--- src/rtl/lcd_frame_sequencer.sv ---
// Sequences INIT / CLEAR / 56-character frame writes to an LCD controller
// from a 32x8 host-written frame buffer, with per-phase handshake timeout.
module lcd_frame_sequencer #(
    parameter int unsigned NCOMMANDS = 5,
    parameter logic [23:0] TIMEOUT   = 24'd1000000
) (
    input  logic                 clk,
    input  logic                 rst,
    input  logic                 wr_en,
    input  logic [4:0]           wr_addr,
    input  logic [7:0]           wr_data,
    input  logic                 refresh,
    input  logic                 init_req,
    input  logic                 lcd_rdy,
    output logic                 lcd_en,
    output logic [NCOMMANDS:0]   lcd_op,
    output logic [7:0]           lcd_data,
    output logic                 busy,
    output logic                 done,
    output logic                 err
);

    localparam int unsigned OPW       = NCOMMANDS + 1;
    localparam int unsigned PTRW      = 6;
    localparam int unsigned CNTW      = 24;
    localparam int unsigned DEPTH     = 32;
    localparam logic [PTRW-1:0] PTR_INIT  = 6'd0;
    localparam logic [PTRW-1:0] PTR_CLEAR = 6'd1;
    localparam logic [PTRW-1:0] PTR_LAST  = 6'd57;
    localparam logic [7:0]      SPACE     = 8'h20;

    typedef enum logic [2:0] {
        IDLE,
        ARM,
        STROBE,
        WAIT_ACK,
        WAIT_DONE,
        NEXT
    } state_e;

    state_e            state_q, state_d;
    logic [PTRW-1:0]   ptr_q, ptr_d;
    logic [CNTW-1:0]   cnt_q, cnt_d;
    logic              pend_init_q, pend_init_d;
    logic              pend_ref_q, pend_ref_d;
    logic              en_q, en_d;
    logic [OPW-1:0]    op_q, op_d;
    logic [7:0]        data_q, data_d;
    logic              busy_q, busy_d;
    logic              done_q, done_d;
    logic              err_q, err_d;
    logic [7:0]        mem_q [DEPTH];

    logic [PTRW-1:0]   k_c;
    logic [7:0]        char_c;
    logic [OPW-1:0]    op_c;
    logic              timeout_c;

    // Frame buffer: host writes land at the next edge regardless of FSM state
    always_ff @(posedge clk or posedge rst) begin
        if (rst) begin
            for (int i = 0; i < int'(DEPTH); i++) begin
                mem_q[i] <= SPACE;
            end
        end else if (wr_en) begin
            mem_q[wr_addr] <= wr_data;
        end
    end

    // Map op pointer to command and character; line 2 starts at DDRAM 0x40
    always_comb begin
        k_c    = ptr_q - 6'd2;
        op_c   = '0;
        char_c = 8'h00;
        if (ptr_q == PTR_INIT) begin
            op_c[0] = 1'b1;
        end else if (ptr_q == PTR_CLEAR) begin
            op_c[1] = 1'b1;
        end else begin
            op_c[2] = 1'b1;
            if (k_c < 6'd16) begin
                char_c = mem_q[k_c[4:0]];
            end else if (k_c < 6'd40) begin
                char_c = SPACE;
            end else begin
                char_c = mem_q[5'(k_c - 6'd24)];
            end
        end
    end

    always_ff @(posedge clk or posedge rst) begin
        if (rst) begin
            state_q     <= IDLE;
            ptr_q       <= '0;
            cnt_q       <= '0;
            pend_init_q <= 1'b0;
            pend_ref_q  <= 1'b0;
            en_q        <= 1'b0;
            op_q        <= '0;
            data_q      <= '0;
            busy_q      <= 1'b0;
            done_q      <= 1'b0;
            err_q       <= 1'b0;
        end else begin
            state_q     <= state_d;
            ptr_q       <= ptr_d;
            cnt_q       <= cnt_d;
            pend_init_q <= pend_init_d;
            pend_ref_q  <= pend_ref_d;
            en_q        <= en_d;
            op_q        <= op_d;
            data_q      <= data_d;
            busy_q      <= busy_d;
            done_q      <= done_d;
            err_q       <= err_d;
        end
    end

    always_comb begin
        state_d     = state_q;
        ptr_d       = ptr_q;
        cnt_d       = cnt_q;
        pend_init_d = pend_init_q;
        pend_ref_d  = pend_ref_q;
        en_d        = 1'b0;
        op_d        = op_q;
        data_d      = data_q;
        done_d      = 1'b0;
        err_d       = err_q;
        timeout_c   = (cnt_q == TIMEOUT - 24'd1);

        // Requests while busy are remembered; a pending init subsumes a refresh
        if (state_q != IDLE) begin
            if (init_req) begin
                pend_init_d = 1'b1;
                pend_ref_d  = 1'b0;
            end else if (refresh && !pend_init_q) begin
                pend_ref_d = 1'b1;
            end
        end

        case (state_q)
            IDLE: begin
                if (init_req || pend_init_q) begin
                    state_d     = ARM;
                    ptr_d       = PTR_INIT;
                    cnt_d       = '0;
                    err_d       = 1'b0;
                    pend_init_d = 1'b0;
                    pend_ref_d  = 1'b0;
                end else if (refresh || pend_ref_q) begin
                    state_d     = ARM;
                    ptr_d       = PTR_CLEAR;
                    cnt_d       = '0;
                    pend_init_d = 1'b0;
                    pend_ref_d  = 1'b0;
                end
            end
            ARM: begin
                if (lcd_rdy) begin
                    state_d = STROBE;
                    en_d    = 1'b1;
                    op_d    = op_c;
                    data_d  = char_c;
                end else if (timeout_c) begin
                    state_d     = IDLE;
                    err_d       = 1'b1;
                    pend_init_d = 1'b0;
                    pend_ref_d  = 1'b0;
                end else begin
                    cnt_d = cnt_q + 24'd1;
                end
            end
            STROBE: begin
                state_d = WAIT_ACK;
                cnt_d   = '0;
            end
            WAIT_ACK: begin
                if (!lcd_rdy) begin
                    state_d = WAIT_DONE;
                    cnt_d   = '0;
                end else if (timeout_c) begin
                    state_d     = IDLE;
                    err_d       = 1'b1;
                    pend_init_d = 1'b0;
                    pend_ref_d  = 1'b0;
                end else begin
                    cnt_d = cnt_q + 24'd1;
                end
            end
            WAIT_DONE: begin
                if (lcd_rdy) begin
                    state_d = NEXT;
                end else if (timeout_c) begin
                    state_d     = IDLE;
                    err_d       = 1'b1;
                    pend_init_d = 1'b0;
                    pend_ref_d  = 1'b0;
                end else begin
                    cnt_d = cnt_q + 24'd1;
                end
            end
            NEXT: begin
                if (ptr_q == PTR_LAST) begin
                    state_d = IDLE;
                    done_d  = 1'b1;
                end else begin
                    state_d = ARM;
                    ptr_d   = ptr_q + 6'd1;
                    cnt_d   = '0;
                end
            end
            default: begin
                state_d = IDLE;
            end
        endcase

        busy_d = (state_d != IDLE);
    end

    assign lcd_en   = en_q;
    assign lcd_op   = op_q;
    assign lcd_data = data_q;
    assign busy     = busy_q;
    assign done     = done_q;
    assign err      = err_q;

endmodule

--- config.mk ---
export PLATFORM = ihp-sg13g2
export DESIGN_NAME = lcd_frame_sequencer
export DESIGN_NICKNAME = d
export VERILOG_FILES = /design/src/rtl/lcd_frame_sequencer.sv
export SDC_FILE = /design/constraint.sdc
export NUM_CORES = 1
export LEC_CHECK = 0
export ABC_CLOCK_PERIOD_IN_PS = 6500
export BUFFER_PORTS_ARGS = -buffer_cell sg13g2_buf_2
export CORE_MARGIN = 22
export CORE_UTILIZATION = 55
export CTS_CLUSTER_SIZE = 6
export DETAILED_ROUTE_END_ITERATION = 8
export PLACE_DENSITY = 0.82
export SLEW_MARGIN = 15
export SYNTH_ARGS = -nofsm -noshare
export SYNTH_HDL_FRONTEND = slang
export SYNTH_SLANG_ARGS = --single-unit
--- constraint.sdc ---
create_clock -name clk -period 6.5 [get_ports clk]
set_input_delay 1.3 -clock clk [delete_from_list [all_inputs] [get_ports clk]]
set_output_delay 1.3 -clock clk [all_outputs]
set_load 0.05 [all_outputs]
==> results.txt, run 1 <==
----------------------------------------------------
[Placed design]
  GP Congestion ... between 0.5 and 0.6
  Post-Place Cell Area ... ~28000 um^2
  Post-DP HPWL ... between 30000 and 40000 um
  Post-Place Worst Slack ... between 3 and 4 ns
  Port buffer count ... 33

[Global routing]
  Antenna violations before repair ... 0
  Aggregate global-route resource usage ... 0.08797
  Global-route congestion overflow total ... 0
  Number of global-route vias before repair ... ~11000
  Pin count of the biggest net entering global routing ... 9
  Wire length of the first global-routing pass ... roughly 75000 um

[Cells and area]
  Inserted Diodes ... 0
  Sequential standard cell area ... 14990 um^2
  Fill cells ... between 2000 and 2500
  Post-layout net count ... 1366
  Final standard cell area without fillers ... approximately 31000 um^2
  Share of final-layout standard cells stronger than drive strength 1 ... 0.07407
  Synthesis-to-finish area growth ... 11.11%
  Highest-count cells in the layout ignoring fill and taps ... sg13g2_dfrbpq_1, sg13g2_mux2_1, sg13g2_buf_1
  Multi-input logic area ... roughly 11000 um^2
  Commonest non-fill, non-tap cell in the layout ... sg13g2_dfrbpq_1

[Hold path]
  Classification of the worst-slack hold path ... reg -> reg
  Hold Path Cell Cnt ... 2
  Critical hold path startpoint ... lcd_op[0]$_DFFE_PP0P_
  Endpoint, Worst Hold ... lcd_op[0]$_DFFE_PP0P_

[Floorplanning]
  Number of core rows ... 59
  Well-Tap Cells ... 0
  Boundary Pins ... 37
  DIE WIDTH ... ~270 um
  Die area ... 71760 um^2
  Std-Cell Core Area ... about 50000 um^2
  Vertical extent of the die ... approximately 270 um
  Starting density of the core ... 0.5526

[Timing]
  Actual transition at the worst max-transition pin ... between 0.6 and 0.7 ns
  Worst hold slack across all endpoints ... 0.2921 ns
  Portion of the clock cycle consumed by the worst path in the final layout ... 0.4017
  Number of max-fanout violations in the final report ... 0
  Final setup vio count ... 0
  Maximum clock rate ... ~0.38 GHz
  Shortest period the worst path allows ... roughly 2.6 ns
  RSZ-0062 raised after global routing ... false
  Worst-case headroom to the max-slew limit ... 0.7371
  Total negative slack ... 0 ns
  Worst clock skew ... 0.008995 ns
  Pins over their slew limit ... 0
  Number of hold violations in the final report ... 0
  Setup WS post-layout ... 3.889 ns

[Pwr]
  Maximum ir drop on the vdd rail ... between 1 and 1.5 mV
  Total power consumption of the routed design ... approximately 0.0063 W
  Areal power density over the cells ... slightly above 200 nW/um^2
  Pleak ... 1455 nW
  Clock share of power ... 0.309
  Switching power ... 0.001305 W
  Part of the total power dissipated in combinational logic ... 0.189
  Seq pwr share ... 0.502
  Internal power contribution ... ~0.005 W
  Switching share of power ... 0.2072

[CTS]
  Total clock sinks ... 306
  Clock transition at the register clock pins on the worst setup and hold paths after CTS ... 0.02 ns
  TritonCTS clock tree ... done
  Cts bufs inserted ... 60
  Insertion delay of the later-clocked pin in the worst-skew pair ... approximately 0.33 ns
  Post-CTS Setup Inserts ... 0
  CTS Buffer Depth ... 3
  Number of hold buffers added after cts ... 0
  Count of H-tree levels built during CTS ... 3
  Root buf cell ... sg13g2_buf_8
  Cells resized by post-CTS repair ... 0

[Worst setup path]
  Register-to-register setup slack ... slightly below 4 ns
  Delay of the slowest cell on the worst path ... roughly 0.46 ns
  Worst reg2reg path startpoint ... ptr_q[2]$_DFFE_PP0P_
  Library cell contributing the largest single delay on the critical path ... sg13g2_nor4_1
  Critical path class ... in -> reg
  Worst EP required ... ~6.7 ns
  WP data arrival ... 2.81 ns
  Kind of capture point of the worst setup path ... register
  Critical-path cell list ... buf_2 > nand3b_1 > nor4_1 > buf_1 > mux2_1
  Worst Reg-to-Reg Cells ... 11
  CP max FO ... 8
  Startpoint kind of the worst setup timing path ... input port
  Worst flop-to-flop path endpoint ... lcd_data[2]$_DFFE_PP0P_

[Drt]
  Number of search-and-repair iterations in the first detailed-routing pass ... 5
  Violation count after the first detailed-route iteration ... 487
  DR DRC count ... 0
  Routed length per instance ... 35.77 um
  Wire length reported by the detailed router ... 48290 um
  Via-per-instance ratio ... roughly 7.4
  Post-DRT Antenna Nets ... 0
  Via count ... approximately 10000

[Yosys]
  Cell Area, Synth ... 27570 um^2
  Yosys reg bits ... between 300 and 400
  Syn Area/Cell ... 22.48 um^2
  Cell variety after synth ... 33
  Synthesized instance count ... 1226
  Yosys warning count ... 1
  Post-synthesis sequential area ratio ... 0.5438

[Run status]
  Status ... finished, final reports clean

[Flow run]
  Max-capacitance violation count ... 0

----------------------------------------------------
critical path, delay by kind of cell:
family / cells / cell delay, ns
buf+inv: 2 / 0.39
mux: 1 / 0.23
simple gates: 2 / 0.90
metal layers:
layer	GRT usage	share of wire	wire length [um]	vias up
Metal5	0	0.00050	24	-
Metal4	0.001203	0.021	1020	5
Metal3	0.1441	0.46	22420	193
Metal2	0.2140	0.51	24820	4863
Metal1	-	-	-	4947
cell type report:
class                      count  area share
timing repair buffer         194     0.04792
sequential                   306      0.4894
tie                            3   0.0007109
inverter                      20    0.003614
multi-input combinational    762      0.3685
clock buffer                  65     0.08986
cells by family (layout without fill, tap and decap cells):
kind of cell	count (synthesis)	after routing	share of synthesized area
muxes	335	335	0.2647
DFF	306	306	0.5438
and+or+nand+nor	263	263	0.08530
AOI/OAI and AO/OA	159	159	0.05678
buffers and inverters	157	279	0.04654
xor gates and xnor gates	5	5	0.002633
other	1	3	0.0002633
power by group through the flow:
stage / Clock [W] / Sequential, W / Combinational [W]
after floorplan: 0 / 0.00318 / 0.000928
after global placement: 0 / 0.00317 / 0.00115
after detailed placement: 0 / 0.00318 / 0.00117
after CTS: 0.00195 / 0.00316 / 0.00118
after global routing: 0.00202 / 0.00319 / 0.00128
final: 0.00195 / 0.00316 / 0.00119
worst max-delay path by stage:
stage	startpoint	endpoint	slack, ns
detailed placement	rst	mem_q[111]$_DFFE_PP0P_	3.58
global route	ptr_q[2]$_DFFE_PP0P_	lcd_data[2]$_DFFE_PP0P_	3.77
CTS	rst	mem_q[87]$_DFFE_PP0P_	3.91
floorplan	rst	busy$_DFF_PP0_	2.39
global placement	wr_addr[0]	mem_q[234]$_DFFE_PP0P_	3.62
finish	wr_addr[0]	mem_q[238]$_DFFE_PP0P_	3.89
state kept, by name (all words and copies together) (netlist names):
| register | count |
|---|---|
| lcd_en | 1 |
| busy | 1 |
| pend_init_q | 1 |
| state_q | 3 |
| cnt_q | 24 |
| mem_q | 256 |
| ptr_q | 6 |
| lcd_op | 3 |
| err | 1 |
| lcd_data | 8 |
| pend_ref_q | 1 |
| done | 1 |
through the flow:
stage | util | cells
floorplan | - | 1228
global placement | 0.5588 | 1285
detailed placement | 0.5588 | 1285
CTS | 0.6140 | 1350
global route | 0.6140 | 1350
finish | 0.6140 | 1350
Yosys cell counts, drive strengths merged:
cell type,number,area (um^2)
buf,137,1174
xnor2,3,43.55
nand3,26,235.9
or4,4,58.06
or3,2,25.40
nor2b,14,127.0
nor2,70,508.0
and2,19,172.4
nand2,44,319.3
nand3b,6,76.20
a221oi,7,101.6
a21oi,55,499.0
dfrbpq,306,14990
o21ai,63,571.5
tielo,1,7.258
and4,10,145.2
a21o,13,165.1
nand4,9,97.98
nor4,10,119.8
nor3,14,127.0
mux4,61,2324
nand2b,19,172.4
inv,20,108.9
mux2,274,4971
or2,10,90.72
and3,6,76.20
xor2,2,29.03
a22oi,21,227.8
Note: power is estimated with default switching activity, not from simulation.
==> run 2: changes to the inputs <==
ABC_AREA = 1   (was unset)
ABC_CLOCK_PERIOD_IN_PS = 2090   (was 6500)
clock period = 2.09 ns   (was 6.5 ns; I/O delays follow)
==> results.txt, run 2 <==
----------------------------------------------------
[Yosys]
  Cell variety after synth ... 27 (-18%)
  Area leader, netlist ... sg13g2_dfrbpq_1
  Most area-consuming cells after synthesis ... sg13g2_dfrbpq_1, sg13g2_o21ai_1, sg13g2_nand2_1
  Yosys reg bits ... 306 (unchanged)
  Post-synthesis sequential area ratio ... 0.5606 (+0.01675)
  Count leader, synth ... sg13g2_nand2_1
  Syn Area/Cell ... 15.49 um^2 (-31%)
  Main synth FF type ... sg13g2_dfrbpq_1
  Top cell types by occurrence after synthesis ... sg13g2_nand2_1, sg13g2_o21ai_1, sg13g2_dfrbpq_1
  Yosys warning count ... 1 (unchanged)
  Cell Area, Synth ... 26740 um^2 (-3.0%)
  Proportion of netlist area held by the largest area contributor ... 0.5606 (+0.01675)
  Synthesized instance count ... 1726 (+41%)

[Flow run]
  Max-capacitance violation count ... 0 (unchanged)

[Timing]
  Number of hold violations in the final report ... 0 (unchanged)
  Number of max-fanout violations in the final report ... 0 (unchanged)
  Portion of the clock cycle consumed by the worst path in the final layout ... 0.9071
  Setup WS post-layout ... 0.1941 ns (-3.695 ns)
  Worst clock skew ... 0.01255 ns (+0.003552 ns)
  Maximum clock rate ... 0.5275 GHz
  Worst-case headroom to the max-slew limit ... 0.7337 (-0.003389)
  Total negative slack ... 0 ns (unchanged)
  Actual transition at the worst max-transition pin ... 0.6676 ns (+0.008500 ns)
  Final setup vio count ... 0 (unchanged)
  Shortest period the worst path allows ... around 1.9 ns
  RSZ-0062 raised after global routing ... false
  Pins over their slew limit ... 0 (unchanged)

[Worst setup path]
  WP data arrival ... 2.08 ns (-0.73 ns)
  Kind of capture point of the worst setup path ... register
  Startpoint kind of the worst setup timing path ... register
  Worst EP required ... 2.27 ns (-4.43 ns)
  CP max FO ... 8 (unchanged)
  Critical path class ... reg -> reg

[Drt]
  Via count ... 13460 (+35%)
  Wire length reported by the detailed router ... 58990 um (+22%)
  Violation count after the first detailed-route iteration ... 1063 (+120%)
  DR DRC count ... 0 (unchanged)
  Number of search-and-repair iterations in the first detailed-routing pass ... 5 (unchanged)
  Routed length per instance ... 30.30 um (-15%)
  Via-per-instance ratio ... 6.914 (-6.7%)
  Post-DRT Antenna Nets ... 0 (unchanged)

[Cells and area]
  Fill cells ... 2302 (+3.6%)
  Synthesis-to-finish area growth ... 15.08%
  Final standard cell area without fillers ... 30780 um^2 (+0.48%)
  Sequential standard cell area ... 14990 um^2 (unchanged)
  Share of final-layout standard cells stronger than drive strength 1 ... 0.06574 (-0.008332)
  Post-layout net count ... 1963 (+44%)
  Final core utilization ... 0.6371 (+0.02315)
  Multi-input logic area ... 10300 um^2 (-8.8%)
  Commonest non-fill, non-tap cell in the layout ... sg13g2_nand2_1
  Highest-count cells in the layout ignoring fill and taps ... sg13g2_nand2_1, sg13g2_o21ai_1, sg13g2_dfrbpq_1
  Inserted Diodes ... 0 (unchanged)
  Register with the highest flop count ... mem_q
  Flip-flop count of the largest register after layout ... 256 (unchanged)

[Run status]
  Status ... finished, final reports clean

[Pwr]
  Areal power density over the cells ... 648.9 nW/um^2 (+220%)
  Total power consumption of the routed design ... 0.01997 W (+220%)
  Maximum ir drop on the vdd rail ... 19.79 mV (+1200%)
  Pleak ... 1314 nW (-9.7%)

[Floorplanning]
  DIE WIDTH ... 264.5 um (-1.3%)
  Well-Tap Cells ... 0 (unchanged)
  Std-Cell Core Area ... 48300 um^2 (-3.2%)
  Starting density of the core ... 0.5536 (+0.001047)
  Die area ... 69960 um^2 (-2.5%)
  Number of core rows ... 58 (-1.7%)
  Boundary Pins ... 37 (unchanged)
  Vertical extent of the die ... 264.5 um (-1.3%)

[CTS]
  Total clock sinks ... 306 (unchanged)
  CTS Buffer Depth ... 3 (unchanged)
  Count of H-tree levels built during CTS ... 3 (unchanged)
  Root buf cell ... sg13g2_buf_8
  Number of hold buffers added after cts ... 0 (unchanged)
  TritonCTS clock tree ... done
  Cts bufs inserted ... 60 (unchanged)
  Clock transition at the register clock pins on the worst setup and hold paths after CTS ... 0.02 ns (about the same)
  Cells resized by post-CTS repair ... 0 (unchanged)
  Insertion delay of the later-clocked pin in the worst-skew pair ... 0.33 ns (about the same)
  Post-CTS Setup Inserts ... 0 (unchanged)

[Global routing]
  Antenna violations before repair ... 0 (unchanged)
  Wire length of the first global-routing pass ... 90400 um (+20%)
  Pin count of the biggest net entering global routing ... 9 (unchanged)
  Global-route congestion overflow total ... 0 (unchanged)
  Number of global-route vias before repair ... 12970 (+23%)
  Aggregate global-route resource usage ... 0.1096 (+0.02163)

[Placed design]
  Post-DP HPWL ... 43880 um (+25%)
  Port buffer count ... 33 (unchanged)
  Post-Place Worst Slack ... 0.2517 ns (-3.329 ns)
  Post-Place Cell Area ... 28020 um^2 (+0.53%)
  GP Congestion ... 0.5319 (+5.1%)

[Hold path]
  Classification of the worst-slack hold path ... in -> reg

----------------------------------------------------
## run 2: critical path, stage by stage, from the launching register on
cell and delay [ns]:
sg13g2_dfrbpq_1 0.24, sg13g2_buf_1 0.20, sg13g2_nor2_1 0.17, sg13g2_buf_1 0.23, sg13g2_buf_1 0.24, sg13g2_a21oi_1 0.11, sg13g2_nand3_1 0.06, sg13g2_nand2_1 0.08
sg13g2_inv_1 0.06, sg13g2_o21ai_1 0.06, sg13g2_a21oi_1 0.09, sg13g2_o21ai_1 0.10, sg13g2_a22oi_1 0.12
## run 2: metal layers
| layer | global-route usage | vias up | routed length, um |
|---|---|---|---|
| Metal2 | 0.2802 | 6330 | 29130 |
| Metal4 | 0.01164 | 6 | 5100 |
| Metal5 | 0 | - | 42 |
| Metal1 | - | 6460 | - |
| Metal3 | 0.1610 | 665 | 24710 |
## run 2: area by class of cell
cell class / count / area share
Sequential cell: 306 / 0.4871
Tie cell: 3 / 0.0007075
Inverter: 95 / 0.01710
Multi-Input combinational cell: 1201 / 0.3346
Clock buffer: 65 / 0.08943
Timing Repair Buffer: 277 / 0.07110
## run 2: final timing paths
kind	from	end	slack, ns	depth (start not counted)
max	ptr_q[1]$_DFFE_PP0P_	lcd_data[3]$_DFFE_PP0P_	0.19	12
min	init_req	pend_ref_q$_DFF_PP0_	0.27	2
max reg2reg	ptr_q[1]$_DFFE_PP0P_	lcd_data[3]$_DFFE_PP0P_	0.19	12
min reg2reg	mem_q[116]$_DFFE_PP0P_	mem_q[116]$_DFFE_PP0P_	0.29	2
max in group asynchronous	rst	mem_q[196]$_DFFE_PP0P_	1.05	5
min in group asynchronous	rst	mem_q[99]$_DFFE_PP0P_	0.34	2
## run 2: where the power goes
group	switching, W	internal (W)	total [W]
sequential	0.000446	0.00937	0.00982
combinational	0.00279	0.00132	0.00411
clock	0.00187	0.00417	0.00605
total	0.00511	0.0149	0.0200
## run 2: cells by family after synthesis
family	synth area share
AOI/OAI and AO/OA	0.1498
buffers and inverters	0.05414
and+or+nand+nor	0.2330
xor gates and xnor gates	0.002171
DFF	0.5606
other	0.0002714
## run 2: metrics by stage
stage | std cells | hold WS [ns]
floorplan | 1728 | 0.2657
global placement | 1882 | 0.2752
detailed placement | 1882 | 0.2797
CTS | 1947 | 0.2368
global route | 1947 | 0.2340
finish | 1947 | 0.2690
==> run 3: changes to the inputs <==
--- a/config.mk
+++ b/config.mk
@@ -8,3 +8,3 @@
 export ABC_AREA = 1
-export ABC_CLOCK_PERIOD_IN_PS = 2090
+export ABC_CLOCK_PERIOD_IN_PS = 2380
 export BUFFER_PORTS_ARGS = -buffer_cell sg13g2_buf_2
@@ -14,4 +14,3 @@
 export DETAILED_ROUTE_END_ITERATION = 8
-export PLACE_DENSITY = 0.82
-export SLEW_MARGIN = 15
+export PLACE_DENSITY = 0.79
 export SYNTH_ARGS = -nofsm -noshare
==> constraint.sdc (replaced) <==
create_clock -name clk -period 2.38 [get_ports clk]
set_input_delay 0.476 -clock clk [delete_from_list [all_inputs] [get_ports clk]]
set_output_delay 0.476 -clock clk [all_outputs]
set_load 0.01 [all_outputs]
==> results.txt, run 3 (synthesized netlist as in run 2, its figures left out) <==
----------------------------------------------------
[Pwr]
  Switching power ... 0.004374 W (-14%)
  Seq pwr share ... 0.494 (+0.002)
  Areal power density over the cells ... 568.0 nW/um^2 (-12%)
  Part of the total power dissipated in combinational logic ... 0.200 (-0.006)
  Internal power contribution ... 0.01301 W (-12%)
  Pleak ... 1312 nW (-0.18%)
  Maximum ir drop on the vdd rail ... 37.01 mV (+87%)
  Clock share of power ... 0.306 (+0.003)
  Switching share of power ... 0.2515 (-0.004112)

[Worst setup path]
  Kind of capture point of the worst setup path ... register
  Top cell by count, worst path ... sg13g2_buf_1
  Worst flop-to-flop path endpoint ... lcd_data[0]$_DFFE_PP0P_
  Library cell contributing the largest single delay on the critical path ... sg13g2_nor2_1
  Delay of the slowest cell on the worst path ... 0.35 ns (+0.11 ns)
  Worst Reg-to-Reg Cells ... 12 (unchanged)
  Critical-path cell list ... buf_1 > nor2_1 > buf_1 > buf_1 > a22oi_1 > nand3_1 > nand2_1 > o21ai_1 > nand2_1 > nand3_1 > a22oi_1 > o21ai_1
  Startpoint kind of the worst setup timing path ... register
  Register-to-register setup slack ... 0.39 ns (+0.19 ns)
  Worst EP required ... 2.58 ns (+0.31 ns)
  Critical path class ... reg -> reg
  WP data arrival ... 2.19 ns (+0.11 ns)
  CP max FO ... 8 (unchanged)
  Worst reg2reg path startpoint ... ptr_q[1]$_DFFE_PP0P_

[Drt]
  Wire length reported by the detailed router ... 57640 um (-2.3%)
  Post-DRT Antenna Nets ... 0 (unchanged)
  Via-per-instance ratio ... 6.896 (-0.26%)
  Metal3 layer wire length in the routed design ... 24750 um (+0.17%)
  Number of search-and-repair iterations in the first detailed-routing pass ... 5 (unchanged)
  DR DRC count ... 0 (unchanged)
  Detailed-routing wirelength on Metal2 ... 29030 um (-0.35%)
  Routed length per instance ... 29.77 um (-1.7%)
  Via count ... 13350 (-0.82%)
  Violation count after the first detailed-route iteration ... 981 (-7.7%)
  Detail Route Metal4 WL ... 3768 um (-26%)

[Timing]
  Total negative slack ... 0 ns (unchanged)
  Final setup vio count ... 0 (unchanged)
  Pins over their slew limit ... 0 (unchanged)
  Maximum clock rate ... 0.5019 GHz (-4.8%)
  Worst-case headroom to the max-slew limit ... 0.7563 (+0.02251)
  Worst clock skew ... 0.007035 ns (-0.005513 ns)
  Portion of the clock cycle consumed by the worst path in the final layout ... 0.8371 (-0.07002)
  Number of max-fanout violations in the final report ... 0 (unchanged)
  Number of hold violations in the final report ... 0 (unchanged)
  Shortest period the worst path allows ... 1.992 ns (+0.09642 ns)
  RSZ-0062 raised after global routing ... false
  Actual transition at the worst max-transition pin ... 0.6112 ns (-0.05645 ns)

[Hold path]
  Critical hold path startpoint ... mem_q[80]$_DFFE_PP0P_
  Hold Path Cell Cnt ... 2 (unchanged)
  Endpoint, Worst Hold ... mem_q[80]$_DFFE_PP0P_
  Classification of the worst-slack hold path ... reg -> reg

[CTS]
  TritonCTS clock tree ... done
  Root buf cell ... sg13g2_buf_8
  Post-CTS Setup Inserts ... 0 (unchanged)
  Total clock sinks ... 306 (unchanged)
  Clock transition at the register clock pins on the worst setup and hold paths after CTS ... 0.03 ns (about the same)
  Insertion delay of the later-clocked pin in the worst-skew pair ... 0.33 ns (about the same)
  Count of H-tree levels built during CTS ... 3 (unchanged)
  CTS Buffer Depth ... 3 (unchanged)
  Cells resized by post-CTS repair ... 0 (unchanged)
  Cts bufs inserted ... 60 (unchanged)
  Number of hold buffers added after cts ... 0 (unchanged)

[Cells and area]
  Synthesis-to-finish area growth ... 14.49%
  Register with the highest flop count ... mem_q
  Final standard cell area without fillers ... 30620 um^2 (-0.51%)
  Inserted Diodes ... 0 (unchanged)
  Share of final-layout standard cells stronger than drive strength 1 ... 0.06198 (-0.003759)
  Fill cells ... 2365 (+2.7%)
  Commonest non-fill, non-tap cell in the layout ... sg13g2_nand2_1
  Post-layout net count ... 1952 (-0.56%)
  Highest-count cells in the layout ignoring fill and taps ... sg13g2_nand2_1, sg13g2_o21ai_1, sg13g2_dfrbpq_1
  Flip-flop count of the largest register after layout ... 256 (unchanged)

[Floorplanning]
  Vertical extent of the die ... 264.5 um (unchanged)
  Die area ... 69960 um^2 (unchanged)
  Well-Tap Cells ... 0 (unchanged)
  Starting density of the core ... 0.5536 (unchanged)
  Std-Cell Core Area ... 48300 um^2 (unchanged)
  Boundary Pins ... 37 (unchanged)
  DIE WIDTH ... 264.5 um (unchanged)
  Number of core rows ... 58 (unchanged)

[Placed design]
  Post-DP HPWL ... 42600 um (-2.9%)
  Post-Place Cell Area ... 27870 um^2 (-0.56%)
  GP Congestion ... 0.5245 (-1.4%)
  Port buffer count ... 33 (unchanged)

[Flow run]
  Max-capacitance violation count ... 0 (unchanged)

[Global routing]
  Antenna violations before repair ... 0 (unchanged)
  Global-route congestion overflow total ... 0 (unchanged)
  GRT Metal2 Usage ... 0.2727 (-0.007448)
  GRT Metal3 Usage ... 0.1651 (+0.004059)
  Number of global-route vias before repair ... 12750 (-1.7%)
  Wire length of the first global-routing pass ... 88590 um (-2.0%)
  Most Crowded Layer GR ... Metal2
  Metal4 Use GR ... 0.007386 (-0.004256)
  Pin count of the biggest net entering global routing ... 9 (unchanged)
  Aggregate global-route resource usage ... 0.1082 (-0.001433)

[Run status]
  Status ... finished, final reports clean

----------------------------------------------------
[run 3: changes by cell type in the layout (fill, tap and decap cells not counted)]
cell          previous run  this run
sg13g2_buf_8            14        10
sg13g2_buf_1           225       222
sg13g2_buf_2            45        42
sg13g2_buf_4             2         1
[run 3: metrics by stage]
step | instances | utilization | worst slack, ns | hold slack [ns] | power (W)
CTS | 1936 | 0.6339 | 0.4400 | 0.2863 | 0.01732
detailed placement | 1871 | 0.5769 | 0.4469 | 0.2785 | 0.01199
global placement | 1871 | 0.5769 | 0.5143 | 0.2738 | 0.01189
global route | 1936 | 0.6339 | 0.2574 | 0.2925 | 0.01798
finish | 1936 | 0.6339 | 0.3877 | 0.2847 | 0.01739
floorplan | 1728 | - | 0.3624 | 0.2657 | 0.01081
[run 3: final cells by class]
cell class                      instances  area (um^2)  share of cell area
Clock buffer                           65         2752             0.08990
Sequential cell                       306        14990              0.4896
Tie cell                                3        21.77           0.0007111
Multi-Input combinational cell       1201        10300              0.3363
Timing Repair Buffer                  266         2030             0.06631
Inverter                               95        526.2             0.01719
[run 3: metal layers]
metal | part of all wire | up-vias
Metal5 | 0.0015 | -
Metal4 | 0.065 | 19
Metal3 | 0.43 | 573
Metal2 | 0.50 | 6323
Metal1 | - | 6435
[run 3: power groups by stage]
stage	clock, W	combinational [W]	sequential [W]
2_1_floorplan	0	0.00229	0.00852
3_3_place_gp	0	0.00327	0.00862
3_5_place_dp	0	0.00336	0.00863
4_1_cts	0.00531	0.00341	0.00859
5_1_grt	0.00549	0.00383	0.00866
6_report	0.00531	0.00348	0.00860
[run 3: worst max-delay path by stage]
stage,startpoint,endpoint,slack (ns),depth (start not counted)
2_1_floorplan,rst,busy$_DFF_PP0_,0.36,1
3_3_place_gp,wr_addr[3],mem_q[10]$_DFFE_PP0P_,0.51,7
3_5_place_dp,wr_addr[3],mem_q[9]$_DFFE_PP0P_,0.45,6
4_1_cts,ptr_q[1]$_DFFE_PP0P_,lcd_data[0]$_DFFE_PP0P_,0.44,12
5_1_grt,ptr_q[1]$_DFFE_PP0P_,lcd_data[5]$_DFFE_PP0P_,0.26,13
6_report,ptr_q[1]$_DFFE_PP0P_,lcd_data[0]$_DFFE_PP0P_,0.39,12
[run 3: critical path, delay by kind of cell (launching register included)]
| kind | cells | cell delay (ns) |
|---|---|---|
| and+or+nand+nor | 5 | 0.68 |
| buffers and inverters | 3 | 0.55 |
| AOI/OAI and AO/OA | 4 | 0.40 |
| DFF | 1 | 0.24 |
